===== config.mk =====
export PLATFORM = ihp-sg13g2
export DESIGN_NAME = logic_op_unit
export DESIGN_NICKNAME = d
export VERILOG_FILES = /design/src/rtl/logic_op_unit_pkg.sv /design/src/rtl/logic_op_core.sv /design/src/rtl/logic_op_unit.sv
export VERILOG_INCLUDE_DIRS = /design/src /design/src/rtl
export SDC_FILE = /design/constraint.sdc
export NUM_CORES = 1
export LEC_CHECK = 0
export BUFFER_PORTS_ARGS = -buffer_cell sg13g2_buf_2
export CORE_MARGIN = 17
export CORE_UTILIZATION = 60
export CTS_BUF_LIST = sg13g2_buf_4
export CTS_CLUSTER_SIZE = 4
export DETAILED_ROUTE_END_ITERATION = 6
export GPL_TIMING_DRIVEN = 0
export PLACE_DENSITY = 0.9
export SETUP_SLACK_MARGIN = 0.15
export SLEW_MARGIN = 10
export SYNTH_ARGS = -nofsm -noshare
export SYNTH_HDL_FRONTEND = slang
export SYNTH_SLANG_ARGS = --single-unit

===== constraint.sdc =====
create_clock -name clk -period 2.2 [get_ports clk]
set_input_delay 0.11 -clock clk [delete_from_list [all_inputs] [get_ports clk]]
set_output_delay 0.11 -clock clk [all_outputs]
set_load 0.03 [all_outputs]

===== src/rtl/logic_op_defs.vh =====
// Operation encodings shared by the RTL and the testbench.
// Included inside logic_op_unit_pkg so every importer sees the same constants.
// Guarded so a second inclusion in the same compilation unit is harmless.
`ifndef LOGIC_OP_DEFS_VH
`define LOGIC_OP_DEFS_VH
localparam logic [2:0] OP_AND     = 3'd0;
localparam logic [2:0] OP_OR      = 3'd1;
localparam logic [2:0] OP_NAND    = 3'd2;
localparam logic [2:0] OP_NOR     = 3'd3;
localparam logic [2:0] OP_XOR     = 3'd4;
localparam logic [2:0] OP_XNOR    = 3'd5;
localparam logic [2:0] OP_NOT     = 3'd6;
localparam logic [2:0] OP_ILLEGAL = 3'd7;
`endif


===== src/rtl/logic_op_unit_pkg.sv =====
// Shared definitions for the logic operation unit: op encodings and helpers.
// Latency: n/a (declarations only).
// Backpressure: n/a.
package logic_op_unit_pkg;

`include "logic_op_defs.vh"

    localparam int OP_W = 3;

    // True for every encoding that maps to a real bitwise operation.
    function automatic logic op_is_legal(input logic [OP_W-1:0] op);
        return (op != OP_ILLEGAL);
    endfunction

endpackage


===== src/rtl/logic_op_core.sv =====
// Purely combinational bitwise operator selected by op; flags the illegal encoding.
// Latency: 0 cycles (combinational).
// Backpressure: none; the caller decides when to register the result.
module logic_op_core
    import logic_op_unit_pkg::*;
#(
    parameter int WIDTH = 8
) (
    input  logic [OP_W-1:0]  op,
    input  logic [WIDTH-1:0] a,
    input  logic [WIDTH-1:0] b,
    output logic [WIDTH-1:0] y,
    output logic             illegal
);

    // Select the bitwise result; the illegal encoding yields all zeros.
    always_comb begin
        y       = '0;
        illegal = !op_is_legal(op);
        case (op)
            OP_AND:  y = a & b;
            OP_OR:   y = a | b;
            OP_NAND: y = ~(a & b);
            OP_NOR:  y = ~(a | b);
            OP_XOR:  y = a ^ b;
            OP_XNOR: y = ~(a ^ b);
            OP_NOT:  y = ~a;
            default: y = '0;
        endcase
    end

endmodule


===== src/rtl/logic_op_unit.sv =====
// Registered bitwise logic unit with valid/ready handshake, sticky err and saturating txn counter.
// Latency: 1 cycle from accept to out_valid; full throughput when out_ready stays high.
// Backpressure: in_ready drops while a result is held and out_ready is low. Macro LOGIC_OP_REDUCE_EN adds y_red.
module logic_op_unit
    import logic_op_unit_pkg::*;
#(
    parameter int WIDTH = 8,
    parameter int CNT_W = 16
) (
    input  logic             clk,
    input  logic             rst_n,
    input  logic             in_valid,
    output logic             in_ready,
    input  logic [OP_W-1:0]  op,
    input  logic [WIDTH-1:0] a,
    input  logic [WIDTH-1:0] b,
    output logic             out_valid,
    input  logic             out_ready,
    output logic [WIDTH-1:0] y,
`ifdef LOGIC_OP_REDUCE_EN
    output logic [2:0]       y_red,
`endif
    output logic             err,
    output logic [CNT_W-1:0] txn_count,
    input  logic             clr
);

    localparam logic [CNT_W-1:0] CNT_MAX = '1;

    logic [WIDTH-1:0] core_y;
    logic             core_illegal;
    logic             accept;
    logic             out_hs;

    logic [WIDTH-1:0] y_q;
    logic             vld_q;
    logic             err_q;
    logic [CNT_W-1:0] cnt_q;

    logic_op_core #(
        .WIDTH (WIDTH)
    ) u_core (
        .op      (op),
        .a       (a),
        .b       (b),
        .y       (core_y),
        .illegal (core_illegal)
    );

    // Ready whenever the output slot is empty or being drained this cycle; never during reset.
    always_comb begin
        in_ready = rst_n && (!vld_q || out_ready);
        accept   = in_valid && in_ready;
        out_hs   = vld_q && out_ready;
    end

    // Output slot: load on accept, empty on a handshake without a refill, hold otherwise.
    always_ff @(posedge clk or negedge rst_n) begin
        if (!rst_n) begin
            y_q   <= '0;
            vld_q <= 1'b0;
        end else if (accept) begin
            y_q   <= core_y;
            vld_q <= 1'b1;
        end else if (out_hs) begin
            vld_q <= 1'b0;
        end
    end

    // Sticky illegal-op flag; an illegal accept in the same cycle as clr still sets it.
    always_ff @(posedge clk or negedge rst_n) begin
        if (!rst_n) begin
            err_q <= 1'b0;
        end else if (accept && core_illegal) begin
            err_q <= 1'b1;
        end else if (clr) begin
            err_q <= 1'b0;
        end
    end

    // Count completed output handshakes, saturating; clr takes priority over a count.
    always_ff @(posedge clk or negedge rst_n) begin
        if (!rst_n) begin
            cnt_q <= '0;
        end else if (clr) begin
            cnt_q <= '0;
        end else if (out_hs && (cnt_q != CNT_MAX)) begin
            cnt_q <= cnt_q + 1'b1;
        end
    end

`ifdef LOGIC_OP_REDUCE_EN
    logic [2:0] red_q;

    // Reduction bits of the result travel with y and obey the same hold rules.
    always_ff @(posedge clk or negedge rst_n) begin
        if (!rst_n) begin
            red_q <= '0;
        end else if (accept) begin
            red_q <= {^core_y, |core_y, &core_y};
        end
    end

    assign y_red = red_q;
`endif

    assign y         = y_q;
    assign out_valid = vld_q;
    assign err       = err_q;
    assign txn_count = cnt_q;

endmodule


==> results.md, run 1 <==
* Status: finished clean
* Worst Reg-to-Reg Cells at 6
* Main combinational cell family by area after synthesis: simple AND/OR/NAND/NOR gates
* PD cells at 271 nW/µm²
* Max Cap Viol at 0
* Final GP Congestion at 0.473
* Leakage power at 88.7 nW
* Nets@finish at 319
* Max-slew violation total from the final report at 0
* Fin crit period at approximately 1.4 ns
* Row cnt at 18
* Routed vias/inst at 6.44
* Register area at 1270 µm²
* Boundary Pins at 51
* Die ar. at between 10000 and 15000 µm²
* Most frequent cells in the layout: buf_2 (53), a21oi_1 (29), dfrbpq_1 (26)
* Layout Skew at 0.00400 ns
* HP Class: in2reg
* Synth unique cells at 30
* Finished Core Util at 78.1%
* Worst Tran Pin Value at 0.322 ns
* Slew headroom at 87.1%
* Simple-gate area share of the yosys netlist at between 20% and 30%
* Starting Density at 65.0%
* Grt ovf at 0
* Multi-input gate area at 1710 µm²
* Area delta synth->final at 20.2%
* Compound-cell area share of the yosys netlist at 24.2%
* Hold-fix buffers, CTS at 0
* Max Fclk at 715 MHz
* R2r endpoint: txn_count[10]
* # diodes at 0
* Mapped Cells at 223
* Syn avg cell area at 14.4 µm²
* Most common cell after layout, fill and taps aside: buf_2
* Root Driver: buf_4
* Xor/xnor share of the synthesized area at 0%
* Mapped cell area at 3200 µm²
* Beginning of the critical path: txn_count[8]
* Total GRT Usage at a little under a tenth
* Largest net degree at the start of global routing at 9
* Routed len/inst at 24.9 µm
* H-tree depth at 2
* Worst-skew pair later-pin latency at 0.20 ns
* I/O Buffers at 50
* Critical Path Sink: txn_count[10]
* ANT nets after route at 0
* DR DRC count at 0
* Core area at 4930 µm²
* Synth Register Bits at 26
* Share of cells above drive strength 1 at about 25%
* Max-fanout violation count at 0
* Num Clock Sinks at 26
* Critical path startpoint category: flip-flop
* Final HPWL DP at ~5700 µm
* R2R Path Start: txn_count[8]
* Initial antenna violation count at 0
* Post-CTS sizing at 0
* Post-Syn Nets at 247
* Worst vdd ir at 3.10 mV
* Cts bufs inserted at 5
* TritonRoute pass-1 iters at 4
* Clock-pin slew on the worst setup and hold paths at around 0.05 ns
* Die Ht at 107 µm
* Period utilisation layout at 63.6%
* Post-CTS setup buffer count at 0
* Endpoints failing setup at 0
* First-pass GRT wire length at ~12000 µm
* CTS max path bufs at 2
* Detailed-route via count at 1901
* Vias in the first global route at ~2000
* Total Wirelength at between 7000 and 8000 µm
* Worst hold stages at 2
* YS warnings at 1
* Die X at between 100 and 150 µm
* Setup TNS at 0 ns
* Register area share after synthesis at between 30% and 40%
* Arr. time, crit path at 1.48 ns
* CTS tree: done
* Final hold viol count at 0
* CP Capture Type: flip-flop
* Setup CP Type: reg2reg
* Multiplexer area fraction after synthesis at 0.566%
* Taps Inserted at 0
* Crit path max fanout at 8
* Number of DRC markers in iteration 0 at 79
* RSZ-0062 raised after global routing: no
* Critical Path RT at 2.28 ns
* Hold Worst Slack at about 0.089 ns
* # fillers at 228
* Flop2flop setup slack at 0.80 ns
[sequential cells by signal, summed over array words and instances (netlist names)]
name	cells
y	8
err	1
txn_count	16
out_valid	1
[cell usage after synthesis]
| cell | instances | area (µm²) |
|---|---|---|
| nand3_1 | 8 | 72.6 |
| and2_1 | 4 | 36.3 |
| inv_1 | 14 | 76.2 |
| a21oi_2 | 3 | 43.5 |
| buf_1 | 8 | 58.1 |
| and3_1 | 3 | 38.1 |
| a21o_1 | 8 | 102 |
| nor4_2 | 1 | 21.8 |
| buf_4 | 1 | 14.5 |
| a221oi_1 | 8 | 116 |
| nor2_1 | 16 | 116 |
| nand2b_1 | 4 | 36.3 |
| nor2b_1 | 3 | 27.2 |
| nand4_1 | 6 | 65.3 |
| nand3b_1 | 2 | 25.4 |
| and4_1 | 3 | 43.5 |
| a22oi_1 | 8 | 86.8 |
| a21oi_1 | 29 | 263 |
| nand2_1 | 14 | 102 |
| o21ai_1 | 18 | 163 |
| buf_8 | 2 | 47.2 |
| buf_2 | 3 | 27.2 |
| or4_1 | 1 | 14.5 |
| and4_2 | 1 | 16.3 |
| nor3_2 | 4 | 65.3 |
| nor3_1 | 20 | 181 |
| dfrbpq_1 | 26 | 1270 |
| or3_2 | 3 | 43.5 |
| or2_1 | 1 | 9.07 |
| mux2_1 | 1 | 18.1 |
[area by class of cell]
| type | instances | area share (%) |
|---|---|---|
| Multi-Input combinational cell | 169 | 44.3 |
| Sequential cell | 26 | 33.1 |
| Timing Repair Buffer | 65 | 14.6 |
| Buffer | 14 | 3.82 |
| Inverter | 14 | 1.98 |
| Clock buffer | 5 | 1.89 |
| Clock inverter | 2 | 0.283 |
[worst min-delay path by stage]
| stage | startpoint | end | slack, ns |
|---|---|---|---|
| final | clr | txn_count[12] | 0.09 |
| after global routing | clr | txn_count[12] | 0.09 |
| after CTS | clr | txn_count[12] | 0.09 |
| after detailed placement | err | err | 0.29 |
| after global placement | err | err | 0.28 |
| after floorplan | clr | txn_count[12] | 0.17 |
[routing by layer]
metal / wire, µm / GRT usage [%]
Metal2: 3760 / 23.5
Metal3: 3190 / 14.3
Metal4: 379 / 0.385
Metal5: 23 / 0
[report_power, final]
group / total [mW] / switching, mW / internal [mW]
combinational: 0.170 / 0.106 / 0.0631
sequential: 0.684 / 0.0125 / 0.671
clock: 0.192 / 0.105 / 0.0869
[stage by stage]
stage / total power, mW / setup WS [ns] / instances / instance area, µm²
floorplan: 0.784 / 1.08 / 223 / 3200
global placement: 0.850 / 1.00 / 273 / 3660
detailed placement: 0.862 / 0.636 / 288 / 3770
CTS: 1.05 / 0.841 / 295 / 3850
global route: 1.08 / 0.686 / 295 / 3850
finish: 1.05 / 0.801 / 295 / 3850
[cells by family (layout without fill, tap and decap cells)]
logic type	count (synthesis)	count (layout)
simple gates	94	94
compound gates	74	74
buf+inv	28	100
mux	1	1
flops	26	26
[critical path, stage by stage (launching register included)]
cell	delay (ns)
dfrbpq_1	0.26
nand4_1	0.33
nor3_2	0.20
buf_8	0.11
buf_1	0.18
or3_2	0.15
a21oi_1	0.05
Power figures use the tool's default switching activity.
==> run 2: changes to the inputs <==
--- a/config.mk
+++ b/config.mk
@@ -8,12 +8,12 @@
 export LEC_CHECK = 0
 export BUFFER_PORTS_ARGS = -buffer_cell sg13g2_buf_2
 export CORE_MARGIN = 17
-export CORE_UTILIZATION = 60
+export CORE_UTILIZATION = 55
 export CTS_BUF_LIST = sg13g2_buf_4
 export CTS_CLUSTER_SIZE = 4
 export DETAILED_ROUTE_END_ITERATION = 6
 export GPL_TIMING_DRIVEN = 0
-export PLACE_DENSITY = 0.9
+export PLACE_DENSITY = 0.84
 export SETUP_SLACK_MARGIN = 0.15
 export SLEW_MARGIN = 10
 export SYNTH_ARGS = -nofsm -noshare
==> constraint.sdc (replaced) <==
create_clock -name clk -period 1.3 [get_ports clk]
set_input_delay 0.065 -clock clk [delete_from_list [all_inputs] [get_ports clk]]
set_output_delay 0.065 -clock clk [all_outputs]
set_load 0.03 [all_outputs]
==> results.md, run 2 (synthesis results as in run 1) <==
* Detailed-route via count at 1965
* Grt ovf at 0
* Max Fclk at 910 MHz
* R2R Path Start: txn_count[7]
* Hold Worst Slack at 0.0522 ns
* Nets@finish at between 300 and 400
* Row cnt at 19
* # fillers at 263
* Most common cell after layout, fill and taps aside: buf_2
* Critical Path RT at 1.38 ns
* Crit path max fanout at 5
* Boundary Pins at 51
* Hold-fix buffers, CTS at 0
* Worst vdd ir at ~4.5 mV
* Root Driver: buf_4
* Largest net degree at the start of global routing at 9
* Cell Count Post-Placement at 288
* Clock-pin slew on the worst setup and hold paths at around 0.050 ns
* Max-slew violation total from the final report at 0
* H-tree depth at 2
* Routed vias/inst at 6.42
* Finished Layout Cells at 306
* Share of cells above drive strength 1 at 30.1%
* Layout Skew at 0.00725 ns
* CTS max path bufs at 2
* Period utilisation layout at 84.6%
* Number of DRC markers in iteration 0 at 221
* Area delta synth->final at 24.7%
* CTS tree: done
* CP Capture Type: flip-flop
* Finished Cell Area at 4000 µm²
* Num Clock Sinks at 26
* Critical path's slowest cell: dfrbpq_2
* Crit path max-delay family: simple AND/OR/NAND/NOR gates
* Final hold viol count at 0
* Worst Reg-to-Reg Cells at 6
* Die X at 110 µm
* PD cells at 445 nW/µm²
* Initial antenna violation count at 0
* Hold path start: clr
* Flop2flop setup slack at 0.20 ns
* Total Wirelength at 7540 µm
* Critical path startpoint category: flip-flop
* Starting Density at roughly 59%
* Leakage power at between 100 and 150 nW
* Endpoints failing setup at 0
* Slew headroom at 89.1%
* Fin crit period at between 1 and 1.5 ns
* Most frequent cells in the layout: buf_2 (59), a21oi_1 (29), buf_1 (24)
* Worst hold stages at 2
* Status: finished clean
* Taps Inserted at 0
* Power Total at approximately 1.8 mW
* Setup CP Type: reg2reg
* Die Ht at 110 µm
* Slowest stage delay, CP at roughly 0.21 ns
* CP bufs+invs at 2
* Core area at 5450 µm²
* Final HPWL DP at 5690 µm
* I/O Buffers at 50
* First-pass GRT wire length at between 10000 and 15000 µm
* Max-fanout violation count at 0
* Max Cap Viol at 0
* # diodes at 0
* WHS Endpoint: txn_count[12]
* Arr. time, crit path at 1.18 ns
* Die ar. at 12200 µm²
* Final GP Congestion at between 0.5 and 0.6
* Worst Tran Pin Value at about 0.27 ns
* Total GRT Usage at 8.44%
* Cts bufs inserted at 5
* Placed instance area at ~3800 µm²
* ANT nets after route at 0
* Max reg flops at 16
* HP Class: in2reg
* Vias in the first global route at 1870
* Routed len/inst at 24.6 µm
* Worst-skew pair later-pin latency at approximately 0.20 ns
* TritonRoute pass-1 iters at 4
* R2r endpoint: txn_count[13]
* RSZ-0062 raised after global routing: no
* DR DRC count at 0
* Worst-path cell chain: nand4_1 > buf_2 > buf_2 > nor4_2 > nand4_1 > a21oi_1
[run 2: worst max path at each step]
stage                 startpoint       endpoint  depth (start not counted)  slack, ns
floorplan           txn_count[7]   txn_count[9]                          4       0.18
global placement           rst_n           y[7]                          5       0.13
detailed placement         rst_n           y[5]                          9      -0.22
CTS                 txn_count[0]  txn_count[13]                          4       0.16
global route        txn_count[9]  txn_count[13]                          6       0.11
finish              txn_count[7]  txn_count[13]                          6       0.20
[run 2: what timing repair did]
action / in CTS / in global routing
endpoints found under the setup margin: 17 / 23
setup buffers: 1 / 10
hold endpoints to repair: 0 / 0
pin swaps: 1 / 8
gates resized for setup: 7 / 14
[run 2: power by group]
part,switching [mW],internal [mW]
clock network,0.174,0.147
registers,0.0204,1.14
logic,0.184,0.112
total,0.378,1.40
[run 2: area by class of cell]
class | count | area, µm² | share of cell area, %
sequential | 26 | 1290 | 32.3
clock inverter | 2 | 10.9 | 0.272
buffer | 14 | 149 | 3.72
clock buffer | 5 | 72.6 | 1.82
timing repair buffer | 76 | 689 | 17.3
multi-input combinational | 169 | 1710 | 42.7
inverter | 14 | 76.2 | 1.91
[run 2: through the flow]
stage | utilization [%] | TNS (ns) | setup WS (ns)
floorplan | - | 0 | 0.179
global placement | 67.2 | 0 | 0.132
detailed placement | 69.2 | -1.65 | -0.217
CTS | 71.1 | 0 | 0.159
global route | 73.4 | 0 | 0.114
finish | 73.4 | 0 | 0.201
[run 2: routing by layer]
layer | global-route usage (%) | up-vias | wire length, µm
Metal5 | 0 | - | 0
Metal4 | 0.552 | 0 | 611
Metal3 | 12.4 | 90 | 3150
Metal2 | 22.2 | 876 | 3780
Metal1 | - | 999 | -
==> run 3: changes to the inputs <==
--- a/config.mk
+++ b/config.mk
@@ -6,14 +6,15 @@
 export SDC_FILE = /design/constraint.sdc
 export NUM_CORES = 1
 export LEC_CHECK = 0
+export ABC_AREA = 1
 export BUFFER_PORTS_ARGS = -buffer_cell sg13g2_buf_2
 export CORE_MARGIN = 17
-export CORE_UTILIZATION = 55
+export CORE_UTILIZATION = 50
 export CTS_BUF_LIST = sg13g2_buf_4
 export CTS_CLUSTER_SIZE = 4
 export DETAILED_ROUTE_END_ITERATION = 6
 export GPL_TIMING_DRIVEN = 0
-export PLACE_DENSITY = 0.84
+export PLACE_DENSITY = 0.8
 export SETUP_SLACK_MARGIN = 0.15
 export SLEW_MARGIN = 10
 export SYNTH_ARGS = -nofsm -noshare
==> constraint.sdc (replaced) <==
create_clock -name clk -period 0.9 [get_ports clk]
set_input_delay 0.045 -clock clk [delete_from_list [all_inputs] [get_ports clk]]
set_output_delay 0.045 -clock clk [all_outputs]
set_load 0.03 [all_outputs]
==> results.md, run 3 <==
* Max-slew violation total from the final report at 0
* Violated checks: setup timing
* RSZ-0062 raised after global routing: yes
* Final HPWL DP at around 5500 µm
* Finished Core Util at 78.5%
* Post-synth top cells: nand2_1 (59), inv_1 (40), nor2_1 (35), dfrbpq_1 (26), nor3_1 (23)
* H-tree depth at 2
* Final GP Congestion at between 0.5 and 0.6
* Routed vias/inst at 5.82
* Slew headroom at between 80 and 90%
* Internal Pwr Total at 2.14 mW
* Final hold viol count at 0
* Endpoints failing setup at 23
* CTS tree: done
* HP Class: in2reg
* Combinational group share of total power at 22.2%
* Boundary Pins at 51
* Crit path max-delay family: buffers and inverters
* Mapped Cells at 277
* Most frequent cells in the layout: buf_2 (62), nand2_1 (39), inv_1 (38)
* Mapped cell area at 3310 µm²
* CTS max path bufs at 2
* Finished Layout Cells at 399
* Post-Syn Nets at roughly 300
* Leakage power at between 100 and 150 nW
* Max Fclk at 551 MHz
* Max Cap Viol at 0
* Starting Density at 51.7%
* Most area-hungry cell type in the Yosys netlist: dfrbpq_1
* Power Total at 2.79 mW
* Critical path startpoint category: flip-flop
* PD cells at 554 nW/µm²
* Synth Flop Type: dfrbpq_1
* Worst-path cell chain: inv_1 > nor3_2 > buf_1 > buf_1 > buf_1 > buf_1 > buf_1 > buf_2 > buf_1 > buf_1 > buf_1 > buf_2 > buf_8 > buf_8 > buf_8 > nand2_2 > inv_2 > nand2_2 > inv_2 > nor2_2 > nor3_2 > nand2_1 > nand2_1
* Register area at 1280 µm²
* Nets@finish at 422
* Share of cells above drive strength 1 at 37.3%
* Number of DRC markers in iteration 0 at 161
* Worst vdd ir at 2.66 mV
* Synth top area cells: dfrbpq_1 (38%), nand2_1 (13%), nor2_1 (7.7%), inv_1 (6.6%), nor3_1 (6.3%)
* CP Capture Type: flip-flop
* Taps Inserted at 0
* Status: finished, violations left
* # fillers at 271
* Area delta synth->final at 51.9%
* Cts bufs inserted at 5
* Crit path max fanout at 4
* Core area at 6400 µm²
* Total Wirelength at around 9300 µm
* TritonRoute pass-1 iters at 4
* Num Clock Sinks at 26
* Post-placement worst setup slack at -1.15 ns
* I/O Buffers at 48
* Setup TNS at -13.63 ns
* CP bufs+invs at 16
* YS warnings at 1
* Grt ovf at 0
* Register area share after synthesis at 38.5%
* Layout Skew at between 0.004 and 0.005 ns
* Clock-pin slew on the worst setup and hold paths at 0.05 ns
* Synth top area share at 38.5%
* DR DRC count at 0
* Worst Tran Pin Value at 0.258 ns
* Period utilisation layout at 202%
* Top-count cell post-synth: nand2_1
* Vias in the first global route at 2147
* First-pass GRT wire length at 13500 µm
* P_sw at 0.640 mW
* Hold-fix buffers, CTS at 0
* Switching Fraction at 23.0%
* Clock power frac at between 15 and 20%
* Critical path's slowest cell: dfrbpq_2
* Sequential share of power at 60.6%
* Fin crit period at 1.82 ns
* Die Ht at 115 µm
* Slowest stage delay, CP at around 0.21 ns
* Initial antenna violation count at 0
* ANT nets after route at 0
* Syn avg cell area at 11.9 µm²
* Detailed-route via count at 2322
* Worst setup margin at -0.916 ns
* Row cnt at 21
* Most common cell after layout, fill and taps aside: buf_2
* Max reg flops at 16
* Die ar. at between 10000 and 15000 µm²
* Synth Register Bits at 26
* Multi-input gate area at 2000 µm²
* Cell Count Post-Placement at ~340
* Synth unique cells at 22
* Setup CP Type: reg2reg
* Total GRT Usage at about 8.7%
* Critical Path RT at roughly 0.98 ns
* Worst-skew pair later-pin latency at 0.20 ns
* Worst path most repeated cell: buf_1
* Routed len/inst at 23.4 µm
* Root Driver: buf_4
* Largest net degree at the start of global routing at 9
* Arr. time, crit path at 1.90 ns
* Die X at 115 µm
* Max-fanout violation count at 0
* # diodes at 0
## run 3: cell count changes in the layout (fill, tap and decap cells not counted), sizes merged, moves of 7 or more
| cell | delta |
|---|---|
| a21o | -7 |
| a21oi | -18 |
| buf | +31 |
| inv | +27 |
| nand2 | +48 |
| nand3 | +11 |
| nor2 | +19 |
## run 3: final timing paths
check / to / slack (ns) / cells past startpoint / start
worst max-delay path: txn_count[6] / -0.92 / 23 / txn_count[3]
worst min-delay path: out_valid / 0.13 / 4 / out_ready
worst max register to register: txn_count[6] / -0.92 / 23 / txn_count[3]
worst min register to register: y[7] / 0.31 / 2 / y[7]
max in group asynchronous: err / 0.57 / 2 / rst_n
min in group asynchronous: txn_count[1] / 0.20 / 2 / rst_n
## run 3: what timing repair did
action / in CTS / in global routing
setup buffers: 44 / 12
pin swaps: 16 / 20
resized for setup: 55 / 38
setup endpoints to repair: 27 / 28
## run 3: cell families after synthesis
group | count (synthesis) | synth area share (%)
AND/OR/NAND/NOR | 170 | 42.9
buffers and inverters | 47 | 8.39
AO/OA/AOI/OAI | 32 | 9.37
flip-flops | 26 | 38.5
XOR/XNOR | 2 | 0.877
## run 3: worst register-to-register path, stage delays in order, from the launching register on
cell and delay (ns):
dfrbpq_2 0.21, inv_1 0.06, nor3_2 0.12, buf_1 0.09, buf_1 0.06, buf_1 0.07, buf_1 0.07, buf_1 0.07
buf_2 0.08, buf_1 0.06, buf_1 0.06, buf_1 0.07, buf_2 0.08, buf_8 0.07, buf_8 0.06, buf_8 0.06
nand2_2 0.04, inv_2 0.04, nand2_2 0.05, inv_2 0.04, nor2_2 0.03, nor3_2 0.08, nand2_1 0.06, nand2_1 0.04
## run 3: final cells by class
| cell class | count | share of cell area, % |
|---|---|---|
| multi-input cells | 204 | 39.8 |
| repair buffers | 114 | 25.9 |
| flip-flops and latches | 26 | 25.5 |
| inverters | 40 | 4.51 |
| plain buffers | 7 | 2.45 |
| clock buffers | 5 | 1.44 |
| clock inverters | 3 | 0.325 |
## run 3: power by group through the flow
stage	sequential [mW]	clock (mW)	combinational [mW]
floorplan	1.79	0	0.204
global placement	1.71	0	0.449
detailed placement	1.71	0	0.467
CTS	1.69	0.468	0.581
global route	1.69	0.525	0.664
finish	1.69	0.479	0.618
## run 3: metrics by stage
step                      hold WS [ns]  cell area, µm²
after floorplan                  0.142            3430
after global placement           0.251            3870
after detailed placement         0.266            3940
after CTS                       0.0616            4700
after global routing             0.136            5030
final                            0.131            5030
## run 3: layer usage
| layer | vias to the layer above | wire (µm) | global-route usage (%) |
|---|---|---|---|
| Metal1 | 1168 | - | - |
| Metal4 | 2 | 845 | 0.706 |
| Metal5 | - | 37 | 0 |
| Metal2 | 1032 | 5210 | 24.9 |
| Metal3 | 120 | 3240 | 11.2 |
